--- src/rtl/cpu_pkg.sv ---
// Shared definitions for the 8-bit bus CPU sequencer.
// Contents: the control-word bit positions, the opcode encodings, the T-state
// counter width, the sequencer state enum and a helper that builds one-hot
// control bits.
package cpu_pkg;

  localparam int CTRL_W = 15;
  localparam int T_W    = 3;

  // Control-word bit positions, MSB first
  localparam int CE = 14;  // PC increment
  localparam int CO = 13;  // PC out
  localparam int J  = 12;  // PC load
  localparam int MI = 11;  // MAR in
  localparam int RI = 10;  // RAM in
  localparam int RO = 9;   // RAM out
  localparam int II = 8;   // IR in
  localparam int IO = 7;   // IR operand out
  localparam int AI = 6;
  localparam int AO = 5;
  localparam int EO = 4;   // ALU out
  localparam int SU = 3;   // ALU subtract
  localparam int BI = 2;
  localparam int OI = 1;   // output register in
  localparam int FI = 0;   // flags register in

  // Opcodes (IR high nibble)
  localparam logic [3:0] OP_NOP = 4'h0;
  localparam logic [3:0] OP_LDA = 4'h1;
  localparam logic [3:0] OP_ADD = 4'h2;
  localparam logic [3:0] OP_SUB = 4'h3;
  localparam logic [3:0] OP_STA = 4'h4;
  localparam logic [3:0] OP_LDI = 4'h5;
  localparam logic [3:0] OP_JMP = 4'h6;
  localparam logic [3:0] OP_JC  = 4'h7;
  localparam logic [3:0] OP_JZ  = 4'h8;
  localparam logic [3:0] OP_OUT = 4'hE;
  localparam logic [3:0] OP_HLT = 4'hF;

  typedef enum logic [1:0] {
    ST_RUN   = 2'd0,
    ST_PAUSE = 2'd1,
    ST_HALT  = 2'd2
  } seq_state_e;

  // One-hot control bit at position idx
  function automatic logic [CTRL_W-1:0] cb(input int idx);
    return CTRL_W'(1) << idx;
  endfunction

endpackage

--- src/rtl/cpu_sequencer_microcode_rom.sv ---
// Combinational microcode ROM.
// Ports:
//   t_state      in  current T-state (0..4)
//   opcode       in  IR high nibble
//   carry_flag   in  registered ALU carry
//   zero_flag    in  registered ALU zero
//   control_word out decoded micro-op bits
//   last_step    out high in the final T-state of the current instruction
module microcode_rom
  import cpu_pkg::*;
#(
  parameter logic [3:0] HALT_OPCODE = 4'hF
) (
  input  logic [T_W-1:0]    t_state,
  input  logic [3:0]        opcode,
  input  logic              carry_flag,
  input  logic              zero_flag,
  output logic [CTRL_W-1:0] control_word,
  output logic              last_step
);

  logic [T_W-1:0] last_t;

  // Instruction length; the halt opcode wins over any other decode
  always_comb begin
    last_t = T_W'(2);
    if (opcode != HALT_OPCODE) begin
      case (opcode)
        OP_LDA, OP_STA: last_t = T_W'(3);
        OP_ADD, OP_SUB: last_t = T_W'(4);
        default:        last_t = T_W'(2);
      endcase
    end
  end

  assign last_step = (t_state == last_t);

  always_comb begin
    control_word = '0;
    case (t_state)
      T_W'(0): control_word = cb(CO) | cb(MI);
      T_W'(1): control_word = cb(RO) | cb(II) | cb(CE);
      default: begin
        if (opcode != HALT_OPCODE) begin
          case (opcode)
            OP_LDA: begin
              if (t_state == T_W'(2)) control_word = cb(IO) | cb(MI);
              if (t_state == T_W'(3)) control_word = cb(RO) | cb(AI);
            end
            OP_ADD, OP_SUB: begin
              if (t_state == T_W'(2)) control_word = cb(IO) | cb(MI);
              if (t_state == T_W'(3)) control_word = cb(RO) | cb(BI);
              if (t_state == T_W'(4)) begin
                control_word = cb(EO) | cb(AI) | cb(FI);
                if (opcode == OP_SUB) control_word = control_word | cb(SU);
              end
            end
            OP_STA: begin
              if (t_state == T_W'(2)) control_word = cb(IO) | cb(MI);
              if (t_state == T_W'(3)) control_word = cb(AO) | cb(RI);
            end
            OP_LDI: if (t_state == T_W'(2)) control_word = cb(IO) | cb(AI);
            OP_JMP: if (t_state == T_W'(2)) control_word = cb(IO) | cb(J);
            // Conditional jumps only look at the flags in T2, their last state
            OP_JC:  if (t_state == T_W'(2) && carry_flag) control_word = cb(IO) | cb(J);
            OP_JZ:  if (t_state == T_W'(2) && zero_flag)  control_word = cb(IO) | cb(J);
            OP_OUT: if (t_state == T_W'(2)) control_word = cb(AO) | cb(OI);
            default: control_word = '0;
          endcase
        end
      end
    endcase
  end

endmodule

--- src/rtl/cpu_sequencer.sv ---
// Microcode sequencer: steps T-states per instruction, handles run/pause,
// single-step and halt, and drives the bus control word from the ROM.
// Ports:
//   clk, rst      clock, asynchronous active-high reset
//   opcode        IR high nibble (valid from T2)
//   carry_flag    registered ALU carry
//   zero_flag     registered ALU zero
//   run           1 = free-run, 0 = pause at next instruction boundary
//   step          pulse: run one instruction while paused
//   control_word  decoded micro-op bits
//   t_state       current T-state
//   paused        idle at T0 waiting for run/step
//   halted        in HALT (exit only through rst)
module cpu_sequencer
  import cpu_pkg::*;
#(
  parameter logic [3:0] HALT_OPCODE   = 4'hF,
  parameter bit         START_RUNNING = 1'b1
) (
  input  logic              clk,
  input  logic              rst,
  input  logic [3:0]        opcode,
  input  logic              carry_flag,
  input  logic              zero_flag,
  input  logic              run,
  input  logic              step,
  output logic [CTRL_W-1:0] control_word,
  output logic [T_W-1:0]    t_state,
  output logic              paused,
  output logic              halted
);

  localparam seq_state_e RESET_STATE = START_RUNNING ? ST_RUN : ST_PAUSE;

  seq_state_e        state_q, state_d;
  logic [T_W-1:0]    t_q, t_d;
  logic [CTRL_W-1:0] rom_word;
  logic              last_step;

  microcode_rom #(
    .HALT_OPCODE (HALT_OPCODE)
  ) u_rom (
    .t_state      (t_q),
    .opcode       (opcode),
    .carry_flag   (carry_flag),
    .zero_flag    (zero_flag),
    .control_word (rom_word),
    .last_step    (last_step)
  );

  always_ff @(posedge clk or posedge rst) begin
    if (rst) begin
      state_q <= RESET_STATE;
      t_q     <= '0;
    end else begin
      state_q <= state_d;
      t_q     <= t_d;
    end
  end

  // A stepped instruction needs no extra flag: run is still low at its
  // boundary, so it naturally falls back into PAUSE.
  always_comb begin
    state_d = state_q;
    t_d     = t_q;
    case (state_q)
      ST_RUN: begin
        if (last_step) begin
          t_d = '0;
          if (opcode == HALT_OPCODE) state_d = ST_HALT;
          else if (!run)             state_d = ST_PAUSE;
        end else begin
          t_d = t_q + T_W'(1);
        end
      end
      ST_PAUSE: begin
        t_d = '0;
        if (run || step) state_d = ST_RUN;
      end
      ST_HALT: t_d = '0;
      default: begin
        state_d = RESET_STATE;
        t_d     = '0;
      end
    endcase
  end

  // Gating with rst keeps the bus quiet while reset is held, even though the
  // reset state itself is RUN/T0 whose ROM word is non-zero.
  assign control_word = (state_q == ST_RUN && !rst) ? rom_word : '0;
  assign t_state      = t_q;
  assign paused       = (state_q == ST_PAUSE);
  assign halted       = (state_q == ST_HALT);

endmodule

--- config.mk ---
export PLATFORM = asap7
export DESIGN_NAME = cpu_sequencer
export DESIGN_NICKNAME = d
export VERILOG_FILES = /design/src/rtl/cpu_pkg.sv /design/src/rtl/cpu_sequencer_microcode_rom.sv /design/src/rtl/cpu_sequencer.sv
export SDC_FILE = /design/constraint.sdc
export NUM_CORES = 1
export LEC_CHECK = 0
export BUFFER_PORTS_ARGS = -buffer_cell BUFx2_ASAP7_75t_R
export CORE_MARGIN = 2
export CORE_UTILIZATION = 50
export CORNER = BC
export CTS_BUF_LIST = BUFx4_ASAP7_75t_R BUFx8_ASAP7_75t_R
export DETAILED_ROUTE_END_ITERATION = 8
export PLACE_DENSITY = 0.83
export SETUP_SLACK_MARGIN = 2.0
export SLEW_MARGIN = 20
export SYNTH_ARGS = -nofsm -noshare
export SYNTH_HDL_FRONTEND = slang
export SYNTH_SLANG_ARGS = --single-unit
--- constraint.sdc ---
# times in ps, capacitances in fF
create_clock -name clk -period 340 [get_ports clk]
set_input_delay 0 -clock clk [delete_from_list [all_inputs] [get_ports clk]]
set_output_delay 0 -clock clk [all_outputs]
set_load 5 [all_outputs]
--- asap7_excerpts/config.mk ---
# From asap7/config.mk (excerpt)
# The design's config.mk overrides what is set with ?=.
export DONT_USE_CELLS          = *x1p*_ASAP7* *xp*_ASAP7*
export DONT_USE_CELLS          += SDF* ICG*
export IO_PLACER_H             ?= M4
export IO_PLACER_V             ?= M5
export PLACE_DENSITY ?= 0.60
export MIN_ROUTING_LAYER       ?= M2
export MIN_CLK_ROUTING_LAYER   ?= M4
export MAX_ROUTING_LAYER       ?= M7
--- asap7_excerpts/tech.lef ---
# From asap7/lef/asap7_tech_1x_201209.lef (excerpt)
LAYER M1
  TYPE ROUTING ;
  DIRECTION VERTICAL ;
  PITCH 0.036 ;
  WIDTH 0.018 ;
END M1
LAYER M2
  TYPE ROUTING ;
  DIRECTION HORIZONTAL ;
  WIDTH 0.018 ;
  PITCH 0.045 0.036 ;
END M2
LAYER M3
  TYPE ROUTING ;
  DIRECTION VERTICAL ;
  PITCH 0.036 ;
  WIDTH 0.018 ;
END M3
LAYER M4
  TYPE ROUTING ;
  DIRECTION HORIZONTAL ;
  PITCH 0.048 ;
  WIDTH 0.024 ;
END M4
LAYER M5
  TYPE ROUTING ;
  DIRECTION VERTICAL ;
  PITCH 0.048 ;
  WIDTH 0.024 ;
END M5
LAYER M6
  TYPE ROUTING ;
  DIRECTION HORIZONTAL ;
  PITCH 0.064 ;
  WIDTH 0.032 ;
END M6
LAYER M7
  TYPE ROUTING ;
  DIRECTION VERTICAL ;
  PITCH 0.064 ;
  WIDTH 0.032 ;
  TYPE ROUTING ;
  DIRECTION VERTICAL ;
END M7
# From asap7/lef/asap7sc7p5t_28_R_1x_220121a.lef (excerpt)
SITE asap7sc7p5t
  CLASS CORE ;
  SIZE 0.054 BY 0.270 ;
END asap7sc7p5t
--- asap7_excerpts/setRC.tcl ---
# From asap7/setRC.tcl (excerpt)
# Resistance in kohm and capacitance in fF, per um of wire. Final timing uses extracted values instead.
set_layer_rc -layer M2 -resistance 4.62311E-02 -capacitance 1.84542E-01
set_layer_rc -layer M3 -resistance 3.63251E-02 -capacitance 1.53955E-01
set_layer_rc -layer M4 -resistance 2.03083E-02 -capacitance 1.89434E-01
set_layer_rc -layer M5 -resistance 1.93005E-02 -capacitance 1.71593E-01
set_layer_rc -layer M6 -resistance 1.18619E-02 -capacitance 1.76146E-01
set_layer_rc -layer M7 -resistance 1.25311E-02 -capacitance 1.47030E-01
set_wire_rc -signal -resistance 3.23151E-02 -capacitance 1.73323E-01
set_wire_rc -clock -resistance 5.13971E-02 -capacitance 1.44549E-01
--- asap7_excerpts/cells.lib ---
/* Excerpt of the cell library that the flow read, with its values unchanged. It holds, for a
   selection of cell families, the type with the most instances after synthesis. Some cells of the
   worst setup path after layout are included. Delay tables are given for some arcs of that path.
   Units and nominal conditions, the same in each file, are given once. Everything else is left out.
   */
/* asap7/lib/NLDM/asap7sc7p5t_AO_RVT_FF_nldm_211120.lib.gz */
library (asap7sc7p5t_AO_RVT_FF_nldm_211120) {
  delay_model : table_lookup;
  capacitive_load_unit (1,ff);
  leakage_power_unit : "1pW";
  time_unit : "1ps";
  voltage_unit : "1V";
  nom_temperature : 0;
  nom_voltage : 0.77;
  operating_conditions (PVT_0P77V_0C) {
    process : 1;
    temperature : 0;
    voltage : 0.77;
  }
  cell (AO21x1_ASAP7_75t_R) {
    area : 0.08748;
    leakage_power () {
      value : 82.0151;
    }
    pin (Y) {
      direction : output;
      function : "(A1 * A2) + (B)";
      max_capacitance : 46.08;
    }
    pin (A1) {
      direction : input;
      capacitance : 0.620008;
    }
    pin (A2) {
      direction : input;
      capacitance : 0.634173;
    }
    pin (B) {
      direction : input;
      capacitance : 0.634463;
    }
  }
}
/* asap7/lib/NLDM/asap7sc7p5t_INVBUF_RVT_FF_nldm_220122.lib.gz */
library (asap7sc7p5t_INVBUF_RVT_FF_nldm_211120) {
  cell (INVx2_ASAP7_75t_R) {
    area : 0.05832;
    leakage_power () {
      value : 65.2324;
    }
    pin (Y) {
      direction : output;
      function : "!A";
      max_capacitance : 92.16;
    }
    pin (A) {
      direction : input;
      capacitance : 1.32045;
    }
  }
}
/* asap7/lib/NLDM/asap7sc7p5t_SIMPLE_RVT_FF_nldm_211120.lib.gz */
library (asap7sc7p5t_SIMPLE_RVT_FF_nldm_250407) {
  lu_table_template (delay_template_7x7) {
    variable_1 : input_net_transition;
    variable_2 : total_output_net_capacitance;
  }
  cell (AND3x1_ASAP7_75t_R) {
    area : 0.08748;
    pin (Y) {
      direction : output;
      function : "(A * B * C)";
      max_capacitance : 46.08;
      timing () {
        related_pin : "A";
        timing_sense : positive_unate;
        timing_type : combinational;
        cell_rise (delay_template_7x7) {
          index_1 ("5, 10, 20, 40, 80, 160, 320");
          index_2 ("0.72, 1.44, 2.88, 5.76, 11.52, 23.04, 46.08");
          values ( \
            "16.0344, 18.6404, 23.0903, 31.0843, 46.3355, 76.5464, 136.823", \
            "17.3127, 19.9042, 24.3472, 32.3537, 47.6155, 77.8285, 138.107", \
            "19.8466, 22.4517, 26.9087, 34.9106, 50.1874, 80.3965, 140.697", \
            "23.2598, 25.891, 30.4629, 38.6268, 53.9673, 84.1819, 144.492", \
            "28.0943, 30.7526, 35.2763, 43.4149, 58.9087, 89.3045, 149.595", \
            "34.8629, 37.6854, 42.2992, 50.426, 65.7889, 96.2693, 156.899", \
            "44.3464, 47.5245, 52.4611, 60.7998, 76.2058, 106.644, 167.15" \
          );
        }
      }
    }
    pin (A) {
      direction : input;
      capacitance : 0.653322;
    }
    pin (B) {
      direction : input;
      capacitance : 0.612447;
    }
    pin (C) {
      direction : input;
      capacitance : 0.645417;
    }
  }
  cell (AND4x1_ASAP7_75t_R) {
    area : 0.10206;
    cell_leakage_power : 60.849;
    leakage_power () {
      value : 60.849;
    }
    pin (Y) {
      direction : output;
      function : "(A * B * C * D)";
      max_capacitance : 46.08;
    }
    pin (A) {
      direction : input;
      capacitance : 0.65759;
    }
    pin (B) {
      direction : input;
      capacitance : 0.613859;
    }
    pin (C) {
      direction : input;
      capacitance : 0.612111;
    }
    pin (D) {
      direction : input;
      capacitance : 0.630056;
    }
  }
  cell (NOR2x1_ASAP7_75t_R) {
    area : 0.08748;
    cell_leakage_power : 45.8729;
    leakage_power () {
      value : 45.8729;
    }
    pin (Y) {
      direction : output;
      function : "(!A * !B)";
      max_capacitance : 46.08;
    }
    pin (A) {
      direction : input;
      capacitance : 1.08944;
    }
    pin (B) {
      direction : input;
      capacitance : 1.10419;
    }
  }
}
/* asap7/lib/NLDM/asap7sc7p5t_SEQ_RVT_FF_nldm_220123.lib */
library (asap7sc7p5t_SEQ_RVT_FF_nldm_220123) {
  lu_table_template (delay_template_7x7) {
    variable_1 : input_net_transition;
    variable_2 : total_output_net_capacitance;
  }
  cell (DFFASRHQNx1_ASAP7_75t_R) {
    area : 0.37908;
    leakage_power () {
      value : 190.671;
    }
    pin (QN) {
      direction : output;
      function : "IQN";
      max_capacitance : 46.08;
      timing () {
        related_pin : "CLK";
        timing_sense : non_unate;
        timing_type : rising_edge;
        cell_fall (delay_template_7x7) {
          index_1 ("5, 10, 20, 40, 80, 160, 320");
          index_2 ("0.72, 1.44, 2.88, 5.76, 11.52, 23.04, 46.08");
          values ( \
            "36.5224, 40.4407, 46.7566, 56.3899, 71.9257, 99.6584, 153.253", \
            "38.0546, 41.9779, 48.2945, 57.9249, 73.4601, 101.169, 154.744", \
            "40.8568, 44.7739, 51.0991, 60.73, 76.2625, 103.966, 157.508", \
            "45.0069, 48.9207, 55.2367, 64.8754, 80.4174, 108.155, 161.747", \
            "50.5199, 54.4289, 60.7485, 70.3828, 85.9414, 113.695, 167.257", \
            "57.7569, 61.6462, 67.9493, 77.5765, 93.1119, 120.851, 174.49", \
            "66.8251, 70.6945, 76.9778, 86.5942, 102.135, 129.85, 183.41" \
          );
        }
      }
    }
    pin (CLK) {
      direction : input;
      capacitance : 0.503152;
    }
    pin (D) {
      direction : input;
      capacitance : 0.623429;
    }
    pin (RESETN) {
      direction : input;
      capacitance : 0.802909;
    }
    pin (SETN) {
      direction : input;
      capacitance : 1.16446;
    }
    ff (IQN,IQNN) {
      clear : "!SETN";
      clocked_on : "CLK";
      next_state : "!D";
      preset : "!RESETN";
    }
  }
}
# == Use of the excerpt's cells after synthesis ==
# synth_cells_by_type
cell_type,n,area_um2
NOR2x1,7,0.612
AND4x1,6,0.612
AND3x1,6,0.525
INVx2,6,0.350
DFFASRHQNx1,5,1.895
AO21x1,5,0.437
types not in the excerpt (27),55,6.342
all cells,90,10.775

# == Worst setup path after layout, arc by arc ==
# Loads are pin plus wire capacitance. Wire resistance can move a delay away from a plain table lookup.
# layout_path_start
path_kind,register -> output
launch_clock_arrival_ps,33.5
# layout_path_arcs
cell_type,arc,edges,input_wire_delay_ps,in_slew_ps,load_fF,cell_delay_ps
DFFASRHQNx1,CLK to QN,rise to fall,0.0,8.4,8.20,63.7
INVx2,A to Y,fall to rise,0.5,54.4,3.54,18.3
AND3x1,A to Y,rise to rise,0.1,23.0,1.64,23.5
AND4x1,D to Y,rise to rise,0.2,15.5,1.38,25.3
AND2x2,B to Y,rise to rise,0.1,14.8,0.68,15.9
BUFx2,A to Y,rise to rise,0.1,6.4,5.30,18.6
# layout_capture
arrival_time_ps,200.6
required_time_ps,340.0
path_slack_ps,139.4

==> results.txt <==
Max-Cap Viols: 0
List of most frequent post-synthesis cells: 7 x NOR2x1, 6 x AND2x2, 6 x AND3x1, 6 x AND4x1, 6 x INVx2
Port Buffers: 29
Ys Warns: 1
CP endpoint kind: primary output
Sink Count: 5
Num ports: 30
Final setup vio count: 0
First-pass GRT wire length: 416 µm
Synth Flop Type: DFFASRHQNx1
Vias in the first global route: 875
Fin Hold WS: 4.164 ps
GPL Wtd Cong: 0.4930
First-pass DRT Iterations: 4
CP required: 340 ps
Period utilization: 0.5901
Nets: 133
Antenna-violating nets left: 0
Post-DR vias/cell: 6.123
Reg2Reg Setup Slack: 164 ps
Area of the multi-input gates: 7.217 µm²
Pwr dens: 4743 nW/µm²
Layout area overhead: 27.33%
DIE WIDTH: 8.642 µm
Total Neg Setup Slack: 0 ps
Peak supply drop: 3.416 mV
Dpl hpwl: 218.8 µm
CTS buffer count: 3
Routed Wire Length: 256 µm
DRC: 0
Outcome: finished, final reports clean
Area leader, netlist: DFFASRHQNx1
Vias: 943
Total track usage: 0.04129
Post-synth ARST share: 1.000
# Post-CTS Setup Buffers: 0
Core area: 19.83 µm²
Final Hold Viols: 0
Worst reg2reg path startpoint: t_state[1]
Top-count cell post-synth: NOR2x1
Fill cells: 123
RSZ-0062 raised after global routing: no
Chip Height: 8.642 µm
Sequential cell area fraction in the yosys report: 0.1759
Critical path class: reg2out
# diodes: 0
Yosys top cell area share: 0.1759
CP Launch Type: flop
Worst min path class: in2async
Max Slew Vio Count: 0
Arrival time worst endpoint: 201 ps
Worst-Margin Slew: 64.49 ps
Share of cells above drive strength 1: 0.5656
Max transition margin: 0.7985
Core Rows: 16
Synth Area per Inst: 0.1197 µm²
Tmin final: 200.6 ps
Clock transition at the registers of the reported paths: 8 ps
Max FO, Critical Path: 8
Post-CTS Resized: 0
Leakage dissipation: 8.320 nW
Worst reg2reg path depth: 5
Worst-skew pair later-pin latency: 33 ps
Setup Skew: 0.7185 ps
Root buf cell: BUFx4
Grt total ovfl: 0
Die area: 74.68 µm²
Cells after Synth: 90
Starting density of the core: 0.5434
Final core occ: 0.6919
Sequential Area: 1.895 µm²
Largest net degree at the start of global routing: 12
H-tree depth: 1
Max clock buf depth: 2
Mapped Area: 10.78 µm²
Number of synthesized register bits: 5
CTS tree: done
Fmax: 4.984 GHz
Worst flop-to-flop path endpoint: state_q[0]
Total power: 0.06507 mW
Distinct cell type count after synthesis: 33
Iter 0 DRT Violations: 25
Synth top area cells: DFFASRHQNx1 18%, AND4x1 5.7%, NOR2x1 5.7%
Wire per inst: 1.662 µm
[sequential cells by signal, summed over array words and instances (netlist names)]
name     count
state_q      2
t_state      3
[power by group]
group          total [mW]  switching [mW]  internal [mW]
Combinational      0.0146         0.00875        0.00579
Clock              0.0371         0.00934         0.0278
Sequential         0.0134               0         0.0134
Total              0.0651          0.0181         0.0470
[critical path, cell delays in order, from the launching register on]
cell	delay [ps]
DFFASRHQNx1	64
INVx2	18
AND3x1	24
AND4x1	25
AND2x2	16
BUFx2	19
[routing by layer]
layer	up-vias	track usage	routed length, µm
M3	69	0.08044	121
M4	16	0.01448	24
M1	373	-	-
M6	0	0	0
M5	0	0.01900	14
M7	-	0	0
M2	485	0.08667	95
[cell families after synthesis]
| group | share of synthesized area |
|---|---|
| AOI/OAI and AO/OA | 0.1800 |
| xor gates and xnor gates | 0.06089 |
| buffers and inverters | 0.1502 |
| DFF | 0.1759 |
| other | 0.004060 |
| and+or+nand+nor | 0.4290 |
[per-stage QoR]
| step | setup slack, ps | area [µm²] | cells |
|---|---|---|---|
| final | 139.4 | 13.72 | 154 |
| after global routing | 135.3 | 13.72 | 154 |
| after CTS | 139.8 | 13.72 | 154 |
| after detailed placement | 175.8 | 12.95 | 145 |
| after global placement | 175.8 | 12.95 | 145 |
| after floorplan | 179.3 | 10.95 | 94 |
[worst max path at each step]
stage / startpoint / to / slack [ps] / cells after the start
6_report: t_state[1] / control_word[1] / 139 / 5
3_3_place_gp: t_state[0] / control_word[5] / 176 / 5
5_1_grt: t_state[1] / control_word[1] / 135 / 5
3_5_place_dp: t_state[0] / control_word[5] / 176 / 5
4_1_cts: t_state[0] / control_word[5] / 140 / 5
2_1_floorplan: state_q[0] / control_word[4] / 179 / 4
[area by class of cell]
class / instances / share of cell area
clock buffer: 4 / 0.02976
inverter: 11 / 0.04145
multi-input combinational: 63 / 0.5260
sequential: 5 / 0.1382
tap: 32 / 0.06801
tie: 5 / 0.01594
timing repair buffer: 34 / 0.1807
[placed cells by master (no fill, tap or decap)]
cell	count
AO22x2	1
XOR2x2	1
AND4x1	6
OR2x2	2
AND5x1	2
AO21x1	5
NAND3x1	1
DFFASRHQNx1	5
NAND2x1	3
AND5x2	2
AND2x2	6
BUFx4	4
AO211x2	1
INVx2	6
XOR2x1	1
OA211x2	3
NOR2x1	7
AOI21x1	1
TIEHIx1	5
OA21x2	3
INVx1	5
XNOR2x2	2
AND3x4	1
AO221x1	1
BUFx2	34
AOI221x1	1
AND4x2	3
AND3x1	6
OR5x1	1
OR3x1	3
[timing repair]
| item | 4_1_cts | 5_1_grt |
|---|---|---|
| hold buffers | 5 | 0 |
| endpoints found under the setup margin | 0 | 0 |
| endpoints found under the hold margin | 6 | 0 |
(Power assumes the default switching activity.)
